This design was run with a modified .lib file in place of the original IHP SG13G2 PDK's. Gate delays, capacitances and power were changed (see the excerpt below), so these are not the results of the original IHP SG13G2. The PDK's .lef, .gds and wire RC files are unchanged.

File: config.mk
export PLATFORM = ihp-sg13g2
export DESIGN_NAME = calc_entry_ctrl
export DESIGN_NICKNAME = d
export VERILOG_FILES = /design/src/rtl/calc_entry_ctrl.sv
export SDC_FILE = /design/constraint.sdc
export NUM_CORES = 1
export LEC_CHECK = 0
export BUFFER_PORTS_ARGS = -buffer_cell sg13g2_buf_4
export CAP_MARGIN = 25
export CORE_ASPECT_RATIO = 1.5
export CORE_MARGIN = 20
export CORE_UTILIZATION = 54
export DETAILED_ROUTE_END_ITERATION = 10
export LIB_FILES = /design/modified/sg13g2_stdcell_typ_1p20V_25C.lib
export PLACE_DENSITY = 0.81
export SYNTH_ARGS = -nofsm -noshare
export SYNTH_HDL_FRONTEND = slang
export SYNTH_SLANG_ARGS = --single-unit
File: constraint.sdc
create_clock -name CLK_1K -period 1.5 [get_ports CLK_1K]
set_clock_uncertainty 0.2 [all_clocks]
set_input_delay 0.225 -clock CLK_1K [delete_from_list [all_inputs] [get_ports CLK_1K]]
set_output_delay 0.225 -clock CLK_1K [all_outputs]
set_load 0.03 [all_outputs]
File: src/rtl/calc_entry_ctrl.sv
// Keypad-entry controller: assembles two BCD operands, latches the operator and
// runs a req/ack transaction with the BCD arithmetic unit. Define CALC_CHAIN_EN to chain operators.
module calc_entry_ctrl #(
  parameter int DIGITS = 6
) (
  input  logic                CLK_1K,
  input  logic                RSTN,
  input  logic                key_valid,
  input  logic [3:0]          key_value,
  input  logic [4*DIGITS-1:0] result,
  input  logic                result_valid,
  input  logic                result_err,
  output logic [4*DIGITS-1:0] operand_a,
  output logic [4*DIGITS-1:0] operand_b,
  output logic [1:0]          opcode,
  output logic                calc_req,
  output logic [4*DIGITS-1:0] disp_out,
  output logic                entry_full,
  output logic                err
);
  localparam int W  = 4 * DIGITS;
  localparam int CW = $clog2(DIGITS + 1);

  typedef enum logic [2:0] {ENTER_A, OP_WAIT, ENTER_B, CALC, SHOW, ERROR} state_t;

  state_t        state, n_state;
  logic [W-1:0]  n_a, n_b, n_disp;
  logic [CW-1:0] cnt_a, cnt_b, n_cnt_a, n_cnt_b;
  logic [1:0]    n_opcode, key_op;
  logic          n_req, n_err, n_full;
  logic          is_digit, is_oper, is_equ, is_clr;
`ifdef CALC_CHAIN_EN
  logic [1:0]    pend_op, n_pend;
  logic          chain, n_chain;
`endif

  assign is_digit = key_valid && (key_value <= 4'd9);
  assign is_oper  = key_valid && (key_value >= 4'hA) && (key_value <= 4'hD);
  assign is_equ   = key_valid && (key_value == 4'hE);
  assign is_clr   = key_valid && (key_value == 4'hF);
  // A..D have low bits 10,11,00,01; subtracting 2 mod 4 yields 00..11
  assign key_op   = key_value[1:0] - 2'b10;

  function automatic logic [CW-1:0] sig_digits(input logic [W-1:0] v);
    logic [CW-1:0] n;
    n = '0;
    for (int unsigned i = 0; i < DIGITS; i++)
      if (v[4*i +: 4] != 4'd0) n = CW'(i + 1);
    return n;
  endfunction

  always_comb begin
    n_state  = state;
    n_a      = operand_a;
    n_b      = operand_b;
    n_cnt_a  = cnt_a;
    n_cnt_b  = cnt_b;
    n_opcode = opcode;
    n_req    = calc_req;
    n_err    = err;
`ifdef CALC_CHAIN_EN
    n_pend   = pend_op;
    n_chain  = chain;
`endif
    if (is_clr) begin
      n_state  = ENTER_A;
      n_a      = '0;
      n_b      = '0;
      n_cnt_a  = '0;
      n_cnt_b  = '0;
      n_opcode = '0;
      n_req    = 1'b0;
      n_err    = 1'b0;
`ifdef CALC_CHAIN_EN
      n_pend   = '0;
      n_chain  = 1'b0;
`endif
    end else begin
      case (state)
        ENTER_A: begin
          if (is_digit) begin
            if (cnt_a != CW'(DIGITS)) begin
              n_a = (operand_a << 4) | W'(key_value);
              if (!(operand_a == '0 && key_value == 4'd0)) n_cnt_a = cnt_a + CW'(1);
            end
          end else if (is_oper) begin
            n_opcode = key_op;
            n_state  = OP_WAIT;
          end
        end
        OP_WAIT: begin
          if (is_oper) n_opcode = key_op;
          else if (is_digit) begin
            n_b     = W'(key_value);
            n_cnt_b = (key_value != 4'd0) ? CW'(1) : '0;
            n_state = ENTER_B;
          end
        end
        ENTER_B: begin
          if (is_digit) begin
            if (cnt_b != CW'(DIGITS)) begin
              n_b = (operand_b << 4) | W'(key_value);
              if (!(operand_b == '0 && key_value == 4'd0)) n_cnt_b = cnt_b + CW'(1);
            end
          end else if (is_equ) begin
            n_req   = 1'b1;
            n_state = CALC;
          end else if (is_oper) begin
`ifdef CALC_CHAIN_EN
            // current opcode goes out with this request; the new one waits
            n_req   = 1'b1;
            n_pend  = key_op;
            n_chain = 1'b1;
            n_state = CALC;
`else
            n_opcode = key_op;
`endif
          end
        end
        CALC: begin
          if (calc_req && result_valid) begin
            n_req = 1'b0;
            if (result_err) begin
              n_err   = 1'b1;
              n_state = ERROR;
            end else begin
              n_a     = result;
              n_b     = '0;
              n_cnt_b = '0;
              n_cnt_a = sig_digits(result);
              n_state = SHOW;
`ifdef CALC_CHAIN_EN
              if (chain) begin
                n_opcode = pend_op;
                n_state  = OP_WAIT;
              end
`endif
            end
`ifdef CALC_CHAIN_EN
            n_chain = 1'b0;
`endif
          end
        end
        SHOW: begin
          if (is_digit) begin
            n_a     = W'(key_value);
            n_cnt_a = (key_value != 4'd0) ? CW'(1) : '0;
            n_state = ENTER_A;
          end else if (is_oper) begin
            n_opcode = key_op;
            n_state  = OP_WAIT;
          end
        end
        default: ;
      endcase
    end

    case (n_state)
      ENTER_B, CALC: n_disp = n_b;
      ERROR:         n_disp = '0;
      default:       n_disp = n_a;
    endcase
    case (n_state)
      ENTER_A: n_full = (n_cnt_a == CW'(DIGITS));
      ENTER_B: n_full = (n_cnt_b == CW'(DIGITS));
      default: n_full = 1'b0;
    endcase
  end

  always_ff @(posedge CLK_1K or negedge RSTN) begin
    if (!RSTN) begin
      state      <= ENTER_A;
      operand_a  <= '0;
      operand_b  <= '0;
      cnt_a      <= '0;
      cnt_b      <= '0;
      opcode     <= '0;
      calc_req   <= 1'b0;
      err        <= 1'b0;
      disp_out   <= '0;
      entry_full <= 1'b0;
`ifdef CALC_CHAIN_EN
      pend_op    <= '0;
      chain      <= 1'b0;
`endif
    end else begin
      state      <= n_state;
      operand_a  <= n_a;
      operand_b  <= n_b;
      cnt_a      <= n_cnt_a;
      cnt_b      <= n_cnt_b;
      opcode     <= n_opcode;
      calc_req   <= n_req;
      err        <= n_err;
      disp_out   <= n_disp;
      entry_full <= n_full;
`ifdef CALC_CHAIN_EN
      pend_op    <= n_pend;
      chain      <= n_chain;
`endif
    end
  end
endmodule

File: ihp-sg13g2_excerpts/config.mk
# From ihp-sg13g2/config.mk (excerpt)
# The design's config.mk overrides what is set with ?=.
export DONT_USE_CELLS += \
sg13g2_lgcp_1 \
sg13g2_sighold \
sg13g2_slgcp_1 \
sg13g2_dfrbp_2
export IO_PLACER_V ?= Metal2
export IO_PLACER_H ?= Metal3
export MIN_ROUTING_LAYER    ?= Metal2
export MAX_ROUTING_LAYER    ?= Metal5
File: ihp-sg13g2_excerpts/tech.lef
# From ihp-sg13g2/lef/sg13g2_tech.lef (excerpt)
LAYER Metal1
  TYPE ROUTING ;
  DIRECTION HORIZONTAL ;
  PITCH 0.42 ;
  WIDTH 0.16 ;
END Metal1
LAYER Metal2
  TYPE ROUTING ;
  DIRECTION VERTICAL ;
  PITCH 0.48 ;
  WIDTH 0.20 ;
END Metal2
LAYER Metal3
  TYPE ROUTING ;
  DIRECTION HORIZONTAL ;
  PITCH 0.42 ;
  WIDTH 0.20 ;
END Metal3
LAYER Metal4
  TYPE ROUTING ;
  DIRECTION VERTICAL ;
  PITCH 0.48 ;
  WIDTH 0.20 ;
END Metal4
LAYER Metal5
  TYPE ROUTING ;
  DIRECTION HORIZONTAL ;
  PITCH 0.42 ;
  WIDTH 0.20 ;
END Metal5
# From ihp-sg13g2/lef/sg13g2_stdcell.lef (excerpt)
SITE CoreSite
  CLASS CORE ;
  SIZE 0.48 BY 3.78 ;
END CoreSite
File: ihp-sg13g2_excerpts/setRC.tcl
# From ihp-sg13g2/setRC.tcl (excerpt)
# Resistance in kohm and capacitance in pF, per um of wire. Final timing uses extracted values instead.
set_layer_rc -layer Metal2 -resistance 2.53519E-03 -capacitance 1.69121E-04
set_layer_rc -layer Metal3 -resistance 1.54329E-03 -capacitance 1.82832E-04
set_layer_rc -layer Metal4 -resistance 6.31424E-04 -capacitance 1.66454E-04
set_layer_rc -layer Metal5 -resistance 6.84051E-04 -capacitance 8.57431E-05
set_wire_rc -signal -resistance 2.07259E-03 -capacitance 1.73072E-04
set_wire_rc -clock -resistance 2.48603E-03 -capacitance 1.44812E-04
File: ihp-sg13g2_excerpts/modified/cells.lib
/* modified .lib: these are not the original PDK's values */
/* An excerpt, not the whole library; the values are the modified ones that the flow read. It holds,
   for a selection of cell families, the type with the most instances after synthesis. It also
   covers part of the worst setup path after layout. Some of that path's arcs have their delay
   table, with only the index points near the path's slews and loads. Further tables are examples,
   with their first few index points only. Other cells, attributes and tables are omitted. */
/* /design/modified/sg13g2_stdcell_typ_1p20V_25C.lib (modified) */
library (sg13g2_stdcell_typ_1p20V_25C) {
  delay_model : table_lookup;
  capacitive_load_unit (1,pf);
  leakage_power_unit : "1pW";
  time_unit : "1ns";
  voltage_unit : "1V";
  nom_voltage : 1.2;
  power_lut_template (POWER_7x7ds1) {
    variable_1 : input_transition_time;
    variable_2 : total_output_net_capacitance;
  }
  lu_table_template (TIMING_DELAY_7x7ds1) {
    variable_1 : input_net_transition;
    variable_2 : total_output_net_capacitance;
  }
  power_lut_template (passive_POWER_7x1ds1) {
    variable_1 : input_transition_time;
  }
  cell (sg13g2_a21oi_1) {
    area : 9.072;
    pin (Y) {
      direction : "output";
      function : "!((A1*A2)+B1)";
      timing () {
        related_pin : "A1";
        timing_sense : negative_unate;
        timing_type : combinational;
        cell_rise (TIMING_DELAY_7x7ds1) {
          index_1 ("0.0186, 0.0966");
          index_2 ("0.001, 0.0234");
          values ( \
            "0.0295534, 0.112583", \
            "0.0457681, 0.133032" \
          );
        }
      }
    }
    pin (A1) {
      direction : "input";
      capacitance : 0.00394824;
    }
    pin (A2) {
      direction : "input";
      capacitance : 0.00399483;
    }
    pin (B1) {
      direction : "input";
      capacitance : 0.00377056;
    }
  }
  cell (sg13g2_a22oi_1) {
    area : 10.8486;
    cell_leakage_power : 155.529;
    pin (Y) {
      direction : "output";
      function : "!((A1*A2)+(B1*B2))";
      internal_power () {
        related_pin : "B2";
        rise_power (POWER_7x7ds1) {
          index_1 ("0.0186, 0.0966, 0.174");
          index_2 ("0.001, 0.0234, 0.039");
          values ( \
            "0.00140848, 0.00154148, 0.00153506", \
            "0.00126435, 0.00141841, 0.0014513", \
            "0.00129287, 0.00140785, 0.0014032" \
          );
        }
      }
    }
    pin (A1) {
      direction : "input";
      capacitance : 0.00406573;
    }
    pin (A2) {
      direction : "input";
      capacitance : 0.00405535;
    }
    pin (B1) {
      direction : "input";
      capacitance : 0.00397961;
    }
    pin (B2) {
      direction : "input";
      capacitance : 0.00395016;
    }
  }
  cell (sg13g2_and2_1) {
    area : 9.072;
    cell_leakage_power : 224.304;
    pin (X) {
      direction : "output";
      function : "(A*B)";
      timing () {
        related_pin : "A";
        timing_sense : positive_unate;
        timing_type : combinational;
        cell_rise (TIMING_DELAY_7x7ds1) {
          index_1 ("0.0186, 0.0966, 0.174");
          index_2 ("0.001, 0.0234");
          values ( \
            "0.0391155, 0.0796984", \
            "0.0581074, 0.0992645", \
            "0.0705705, 0.112215" \
          );
        }
      }
    }
    pin (A) {
      direction : "input";
      capacitance : 0.00249171;
    }
    pin (B) {
      direction : "input";
      capacitance : 0.0024854;
    }
  }
  cell (sg13g2_buf_4) {
    area : 14.5152;
    pin (X) {
      direction : "output";
      function : "A";
      timing () {
        related_pin : "A";
        timing_sense : positive_unate;
        timing_type : combinational;
        cell_rise (TIMING_DELAY_7x7ds1) {
          index_1 ("0.0186, 0.0966, 0.174");
          index_2 ("0.001, 0.0936");
          values ( \
            "0.0524384, 0.108389", \
            "0.0832959, 0.140122", \
            "0.105131, 0.163787" \
          );
        }
      }
    }
    pin (A) {
      direction : "input";
      capacitance : 0.00481279;
    }
  }
  cell (sg13g2_buf_8) {
    area : 23.5872;
    cell_leakage_power : 727.325;
    pin (X) {
      direction : "output";
      function : "A";
    }
    pin (A) {
      direction : "input";
      capacitance : 0.0111355;
    }
  }
  cell (sg13g2_dfrbpq_1) {
    area : 48.9888;
    cell_leakage_power : 760.669;
    pin (Q) {
      direction : "output";
      function : "IQ";
      timing () {
        related_pin : "CLK";
        timing_sense : non_unate;
        timing_type : rising_edge;
        cell_rise (TIMING_DELAY_7x7ds1) {
          index_1 ("0.0186, 0.0966, 0.174");
          index_2 ("0.001, 0.0234, 0.039");
          values ( \
            "0.0969134, 0.137365, 0.164221", \
            "0.120207, 0.161015, 0.187943", \
            "0.136122, 0.176855, 0.203776" \
          );
        }
      }
    }
    pin (CLK) {
      direction : "input";
      capacitance : 0.00249271;
      internal_power () {
        rise_power (passive_POWER_7x1ds1) {
          index_1 ("0.0186, 0.0966, 0.174");
          values ( \
            "0.0079537, 0.00767556, 0.00769457" \
          );
        }
      }
    }
    pin (D) {
      direction : "input";
      capacitance : 0.00127766;
    }
    pin (RESET_B) {
      direction : "input";
      capacitance : 0.00457799;
    }
    ff (IQ,IQN) {
      clear : "RESET_B'";
      clocked_on : "CLK";
      next_state : "D";
    }
  }
  cell (sg13g2_dlygate4sd3_1) {
    area : 16.3296;
    pin (X) {
      direction : "output";
      function : "A";
      timing () {
        related_pin : "A";
        timing_sense : positive_unate;
        timing_type : combinational;
        cell_rise (TIMING_DELAY_7x7ds1) {
          index_1 ("0.0186, 0.0966, 0.174");
          index_2 ("0.001, 0.0234");
          values ( \
            "0.255338, 0.312987", \
            "0.285395, 0.343072", \
            "0.307599, 0.365214" \
          );
        }
        cell_fall (TIMING_DELAY_7x7ds1) {
          index_1 ("0.0186, 0.0966");
          index_2 ("0.001, 0.0234");
          values ( \
            "0.265608, 0.323418", \
            "0.297536, 0.355328" \
          );
        }
      }
    }
    pin (A) {
      direction : "input";
      capacitance : 0.00195228;
    }
  }
  cell (sg13g2_inv_1) {
    area : 5.4432;
    cell_leakage_power : 114.666;
    pin (Y) {
      direction : "output";
      function : "!(A)";
      timing () {
        related_pin : "A";
        timing_sense : negative_unate;
        timing_type : combinational;
        cell_rise (TIMING_DELAY_7x7ds1) {
          index_1 ("0.0186, 0.0966, 0.174");
          index_2 ("0.001, 0.0234");
          values ( \
            "0.0178913, 0.0738603", \
            "0.0346551, 0.11082", \
            "0.0430296, 0.140096" \
          );
        }
      }
    }
    pin (A) {
      direction : "input";
      capacitance : 0.00252336;
    }
  }
  cell (sg13g2_mux2_1) {
    area : 18.144;
    cell_leakage_power : 283.29;
    pin (X) {
      direction : "output";
      function : "(!S*A0)+(S*A1)";
      timing () {
        related_pin : "A0";
        timing_sense : positive_unate;
        timing_type : combinational;
        cell_rise (TIMING_DELAY_7x7ds1) {
          index_1 ("0.0186, 0.0966");
          index_2 ("0.001, 0.0234, 0.039");
          values ( \
            "0.0427694, 0.0810001, 0.105031", \
            "0.0619949, 0.100406, 0.124489" \
          );
        }
      }
    }
    pin (A0) {
      direction : "input";
      capacitance : 0.00358691;
    }
    pin (A1) {
      direction : "input";
      capacitance : 0.00372115;
    }
    pin (S) {
      direction : "input";
      capacitance : 0.0065149;
    }
  }
  cell (sg13g2_nand2_1) {
    area : 7.2576;
    cell_leakage_power : 99.9321;
    pin (Y) {
      direction : "output";
      function : "!(A*B)";
      timing () {
        related_pin : "B";
        timing_sense : negative_unate;
        timing_type : combinational;
        cell_fall (TIMING_DELAY_7x7ds1) {
          index_1 ("0.0186, 0.0966, 0.174");
          index_2 ("0.001, 0.0234, 0.039");
          values ( \
            "0.0192835, 0.0704963, 0.105522", \
            "0.0328319, 0.090783, 0.12624", \
            "0.0406842, 0.107997, 0.145201" \
          );
        }
      }
    }
    pin (A) {
      direction : "input";
      capacitance : 0.00349198;
    }
    pin (B) {
      direction : "input";
      capacitance : 0.00360353;
    }
  }
  cell (sg13g2_nor2_1) {
    area : 7.2576;
    cell_leakage_power : 106.971;
    pin (Y) {
      direction : "output";
      function : "!(A+B)";
      internal_power () {
        related_pin : "B";
        rise_power (POWER_7x7ds1) {
          index_1 ("0.0186, 0.0966");
          index_2 ("0.001, 0.0234");
          values ( \
            "0.00154586, 0.001835", \
            "0.00148813, 0.00165971" \
          );
        }
      }
    }
    pin (A) {
      direction : "input";
      capacitance : 0.00276702;
    }
    pin (B) {
      direction : "input";
      capacitance : 0.00265634;
    }
  }
  cell (sg13g2_nor4_2) {
    area : 21.7728;
    pin (Y) {
      direction : "output";
      function : "!(A+B+C+D)";
      timing () {
        related_pin : "A";
        timing_sense : negative_unate;
        timing_type : combinational;
        cell_rise (TIMING_DELAY_7x7ds1) {
          index_1 ("0.0186, 0.0966");
          index_2 ("0.001, 0.0468");
          values ( \
            "0.0700585, 0.243252", \
            "0.0860958, 0.259636" \
          );
        }
      }
    }
    pin (A) {
      direction : "input";
      capacitance : 0.00524058;
    }
    pin (B) {
      direction : "input";
      capacitance : 0.00520262;
    }
    pin (C) {
      direction : "input";
      capacitance : 0.00516157;
    }
    pin (D) {
      direction : "input";
      capacitance : 0.00503591;
    }
  }
  cell (sg13g2_o21ai_1) {
    area : 9.072;
    cell_leakage_power : 149.435;
    pin (Y) {
      direction : "output";
      function : "!((A1+A2)*B1)";
      timing () {
        related_pin : "A1";
        timing_sense : negative_unate;
        timing_type : combinational;
        cell_rise (TIMING_DELAY_7x7ds1) {
          index_1 ("0.0186, 0.0966");
          index_2 ("0.001, 0.0234, 0.039");
          values ( \
            "0.0360944, 0.120759, 0.178731", \
            "0.0514881, 0.138257, 0.196383" \
          );
        }
      }
    }
    pin (A1) {
      direction : "input";
      capacitance : 0.0043493;
    }
    pin (A2) {
      direction : "input";
      capacitance : 0.00430937;
    }
    pin (B1) {
      direction : "input";
      capacitance : 0.00414042;
    }
  }
  cell (sg13g2_or3_1) {
    area : 12.7008;
    cell_leakage_power : 224.338;
    pin (X) {
      direction : "output";
      function : "(A+B+C)";
      timing () {
        related_pin : "A";
        timing_sense : positive_unate;
        timing_type : combinational;
        cell_rise (TIMING_DELAY_7x7ds1) {
          index_1 ("0.0186, 0.0966, 0.174");
          index_2 ("0.001, 0.0234");
          values ( \
            "0.0555185, 0.113689", \
            "0.0906801, 0.14919", \
            "0.114586, 0.174035" \
          );
        }
      }
    }
    pin (A) {
      direction : "input";
      capacitance : 0.00303525;
    }
    pin (B) {
      direction : "input";
      capacitance : 0.00295733;
    }
    pin (C) {
      direction : "input";
      capacitance : 0.0028116;
    }
  }
}
# results with the modified .lib
== Cells and area after synthesis, for the excerpt's cell types ==
Cells by type
  dfrbpq_1: count 86, area of all instances 4213.0 um^2
  nor2_1: count 62, area of all instances 450.0 um^2
  a22oi_1: count 49, area of all instances 531.6 um^2
  nand2_1: count 38, area of all instances 275.8 um^2
  a21oi_1: count 15, area of all instances 136.1 um^2
  o21ai_1: count 15, area of all instances 136.1 um^2
  buf_8: count 10, area of all instances 235.9 um^2
  inv_1: count 9, area of all instances 49.0 um^2
  and2_1: count 6, area of all instances 54.4 um^2
  mux2_1: count 3, area of all instances 54.4 um^2
  or3_1: count 3, area of all instances 38.1 um^2
  buf_4: count 1, area of all instances 14.5 um^2
  other types (17): count 143, area of all instances 1623.9 um^2
  all cells: count 440, area of all instances 7812.8 um^2

== Worst setup path after layout, arc by arc ==
Extracted parasitics: loads include the wires, and delays are computed at the effective capacitance, not at the whole load.
Launch
  path type: in2reg
  arrival at the input port: 0.2250 ns
Arcs
  dlygate4sd3_1: pins A->X, edges rise->rise, wire delay to the input 0.0000 ns, input transition 0.0001 ns, load 0.0058 pF, arc delay 0.2604 ns, arrival at the output 0.4854 ns
  buf_4: pins A->X, edges rise->rise, wire delay to the input 0.0000 ns, input transition 0.0326 ns, load 0.0393 pF, arc delay 0.0809 ns, arrival at the output 0.5664 ns
  nand2_1: pins B->Y, edges rise->fall, wire delay to the input 0.0003 ns, input transition 0.0401 ns, load 0.0108 pF, arc delay 0.0462 ns, arrival at the output 0.6129 ns
  nor4_2: pins A->Y, edges fall->rise, wire delay to the input 0.0001 ns, input transition 0.0402 ns, load 0.0207 pF, arc delay 0.1488 ns, arrival at the output 0.7618 ns
  nand2_1: pins B->Y, edges rise->fall, wire delay to the input 0.0004 ns, input transition 0.1417 ns, load 0.0030 pF, arc delay 0.0430 ns, arrival at the output 0.8053 ns
  dlygate4sd3_1: pins A->X, edges fall->fall, wire delay to the input 0.0000 ns, input transition 0.0238 ns, load 0.0057 pF, arc delay 0.2798 ns, arrival at the output 1.0852 ns
  a21oi_1: pins A1->Y, edges fall->rise, wire delay to the input 0.0000 ns, input transition 0.0328 ns, load 0.0055 pF, arc delay 0.0494 ns, arrival at the output 1.1346 ns
  dlygate4sd3_1: pins A->X, edges rise->rise, wire delay to the input 0.0001 ns, input transition 0.0508 ns, load 0.0037 pF, arc delay 0.2747 ns, arrival at the output 1.4094 ns
End of the path
  arrival time: 1.4094 ns
  required time: 1.4628 ns
  slack: 0.0534 ns

# results with the modified .lib
==> results.cfg <==
[place]
dp.final_hpwl_mm = 16.0
routabilityCongestion = 0.554
dp_cells = 582
portBuffers = 109
pre_cts_ws_ns = 0.0718

[cells_and_area]
nFillCells = 548
synthToLayoutAreaGrowth_pct = 39.6
fin_util_pct = 77.6
diodes = 0
layout-drive-gt1-share_pct = 24.7
nNetsFinal = 670
final_cells = 645

[global_routing]
antenna_found_initial = 0
grt_pass1_wl_mm = 32.2
grt.total_usage_pct = 11.4
grt_max_degree = 17
grt_overflow = 0
first_global_vias = 4354

[clocking]
cts_tree = built
clock_latency_ns = 0.24
cts_buffers = 17
cts_buffer_depth = 2
cts-root-buf = buf_8
postCtsSetupBuffers = 0
path_clk_slew_ns = 0.02
cts_max_level = 4
clock-sinks = 86

[die]
die_height_microns = 187
start_util_pct = 55.6
core-area_sq_um = 14100
die_area_sq_um = 25900
pin_count = 110
die_x_microns = 138
num_rows = 38
taps = 0

[timing]
maxSlewHeadroom_pct = 87.9
period_needed_ns = 1.45
finalMaxSlewViolations = 0
rsz0062_at_grt = false
setup_slack_ns = 0.0534
worstMarginPinSlew_ns = 0.304
setup_viol = 0
fmax_mhz = 691
setup_tns_ns = 0
min_period_over_period_pct = 96.4
drv_fanout = 1
hold_viol = 0

[run_status]
failed_checks = max-fanout violations
status = complete, but fails checks

[power]
power.internal_mw = 4.59
switching_power_mw = 3.43
powerDensity_nw_per_um2 = 735
power_mw = 8.02
p_leak_nw = 415
swShare_pct = 42.8
vdd_drop_max_mv = 6.98
pwr-share-clk_pct = 19.9
share_comb_of_total_power_pct = 35.8
p_seq_share_pct = 44.2

[detailed_routing]
via_count = 4591
drc = 0
drtIter0Drc = 481
drtPass1Iterations = 5
viasPerCell = 7.12
routedWlPerCell_microns = 33.4
drt.antenna.violating_nets = 0
drt_wl_total_mm = 21.6

[critical_path]
critPathKind = input port to register
setup.worst_path.start = key_valid
endpoint_kind = register
worstSetupStartpointType = input port
cp_max_fo = 8
cp.arrival_ns = 1.41
crit_required_ns = 1.46
rr_startpoint = state[2]$_DFF_PN0_

[worst_hold_path]
min_from = operand_a[22]$_DFF_PN0_
worstHoldPathType = register to register

[run]
drv_cap = 0

[synthesis]
synth.avg_cell_area_sq_um = 17.8
synthesis.area_sq_um = 7810
syn-instance-count = 440
synth_cell_types = 29
ys_ff_latch = 86
seq_area_frac_synth_pct = 53.9
synth_warnings = 1
syn-num-nets = 473
==> cell usage after synthesis, drive strengths merged <==
cell type	instances	area, sq um
nand3	12	109
nand2	38	276
or3	3	38.1
nor2b	4	36.3
a221oi	1	14.5
dfrbpq	86	4210
nor2	62	450
a21o	31	394
nand4	7	76.2
o21ai	15	136
and4	4	58.1
and2	6	54.4
or2	2	18.1
a21oi	37	455
nor3	4	43.5
buf	27	377
a22oi	49	532
nand2b	11	99.8
or4	1	14.5
inv	9	49.0
mux2	3	54.4
nand3b	4	50.8
nor4	23	250
and3	1	12.7
==> logic make-up after synthesis <==
family / share of synthesized area [%]
multiplexers: 0.697
buffers and inverters: 5.46
AND/OR/NAND/NOR: 20.3
AO/OA/AOI/OAI: 19.6
flip-flops: 53.9
==> cells in the final DEF (no fill, tap or decap), types with 3 or more instances in the layout <==
cell type      synthesis  final
buf_4                  1    109
dfrbpq_1              86     86
nor2_1                62     62
buf_1                 10     52
a22oi_1               49     49
nand2_1               38     38
dlygate4sd3_1          0     36
a21o_1                31     31
a21oi_2               22     22
nor4_1                23     21
inv_1                  9     19
buf_16                 0     16
a21oi_1               15     15
o21ai_1               15     15
nand3_1               12     12
nand2b_1              11     11
nand4_1                7      7
and2_1                 6      6
buf_2                  6      6
nor2b_1                4      4
and4_1                 4      4
nand3b_1               4      4
mux2_1                 3      3
or3_1                  3      3
nor3_1                 3      3
buf_8                 10      3
==> power groups by stage <==
stage | Sequential (mW) | Combinational (mW) | Clock [mW]
floorplan | 3.89 | 1.16 | 0
global placement | 3.52 | 2.66 | 0
detailed placement | 3.53 | 2.73 | 0
CTS | 3.52 | 2.81 | 1.61
global route | 3.60 | 3.09 | 1.70
finish | 3.55 | 2.87 | 1.60
==> final cells by class <==
| type | count | area [sq um] | share of cell area (%) |
|---|---|---|---|
| clock buffer | 17 | 749 | 6.87 |
| multi-input combinational | 318 | 3200 | 29.3 |
| sequential | 86 | 4210 | 38.6 |
| clock inverter | 10 | 54.4 | 0.499 |
| timing repair buffer | 205 | 2650 | 24.3 |
| inverter | 9 | 49.0 | 0.449 |
==> worst max-delay path: stages <==
cell           delay, ns
dlygate4sd3_1       0.26
buf_4               0.08
nand2_1             0.05
nor4_2              0.15
nand2_1             0.04
dlygate4sd3_1       0.28
a21oi_1             0.05
dlygate4sd3_1       0.27
==> metrics by stage <==
step	cell area, sq um	hold WS [ns]
global placement	9500	-0.0321
global route	10900	0.0203
floorplan	7810	-0.00609
finish	10900	0.0113
detailed placement	9500	-0.0322
CTS	10900	0.00599
==> layer usage <==
layer,track usage (%),share of wire [%],wire (microns),up-vias
Metal1,-,-,-,2078
Metal4,1.84,10,2200,8
Metal3,14.6,37,8030,317
Metal5,0,0.070,15,-
Metal2,31.5,52,11300,2188
==> repair_timing <==
action                                 4_1_cts  5_1_grt
setup endpoints to repair                    0        2
hold buffers                                36        0
resized for setup                            0        2
endpoints found under the hold margin       38        0
==> worst paths after layout <==
| kind | slack [ns] | depth (start not counted) | endpoint |
|---|---|---|---|
| setup / recovery | 0.05 | 8 | opcode[0]$_DFFE_PN0P_ |
| hold / removal | 0.01 | 2 | operand_a[22]$_DFF_PN0_ |
| setup reg to reg | 0.09 | 8 | opcode[0]$_DFFE_PN0P_ |
| hold reg to reg | 0.01 | 2 | operand_a[22]$_DFF_PN0_ |
| max in group asynchronous | 0.54 | 4 | operand_a[10]$_DFF_PN0_ |
| min in group asynchronous | 0.19 | 2 | operand_a[4]$_DFF_PN0_ |
==> registers in the layout, summed over array words and instances (netlist names) <==
signal and count:
entry_full 1, operand_a 24, err 1, cnt_a 3, calc_req 1, disp_out 24
opcode 2, cnt_b 3, state 3, operand_b 24
(Power assumes the default switching activity.)
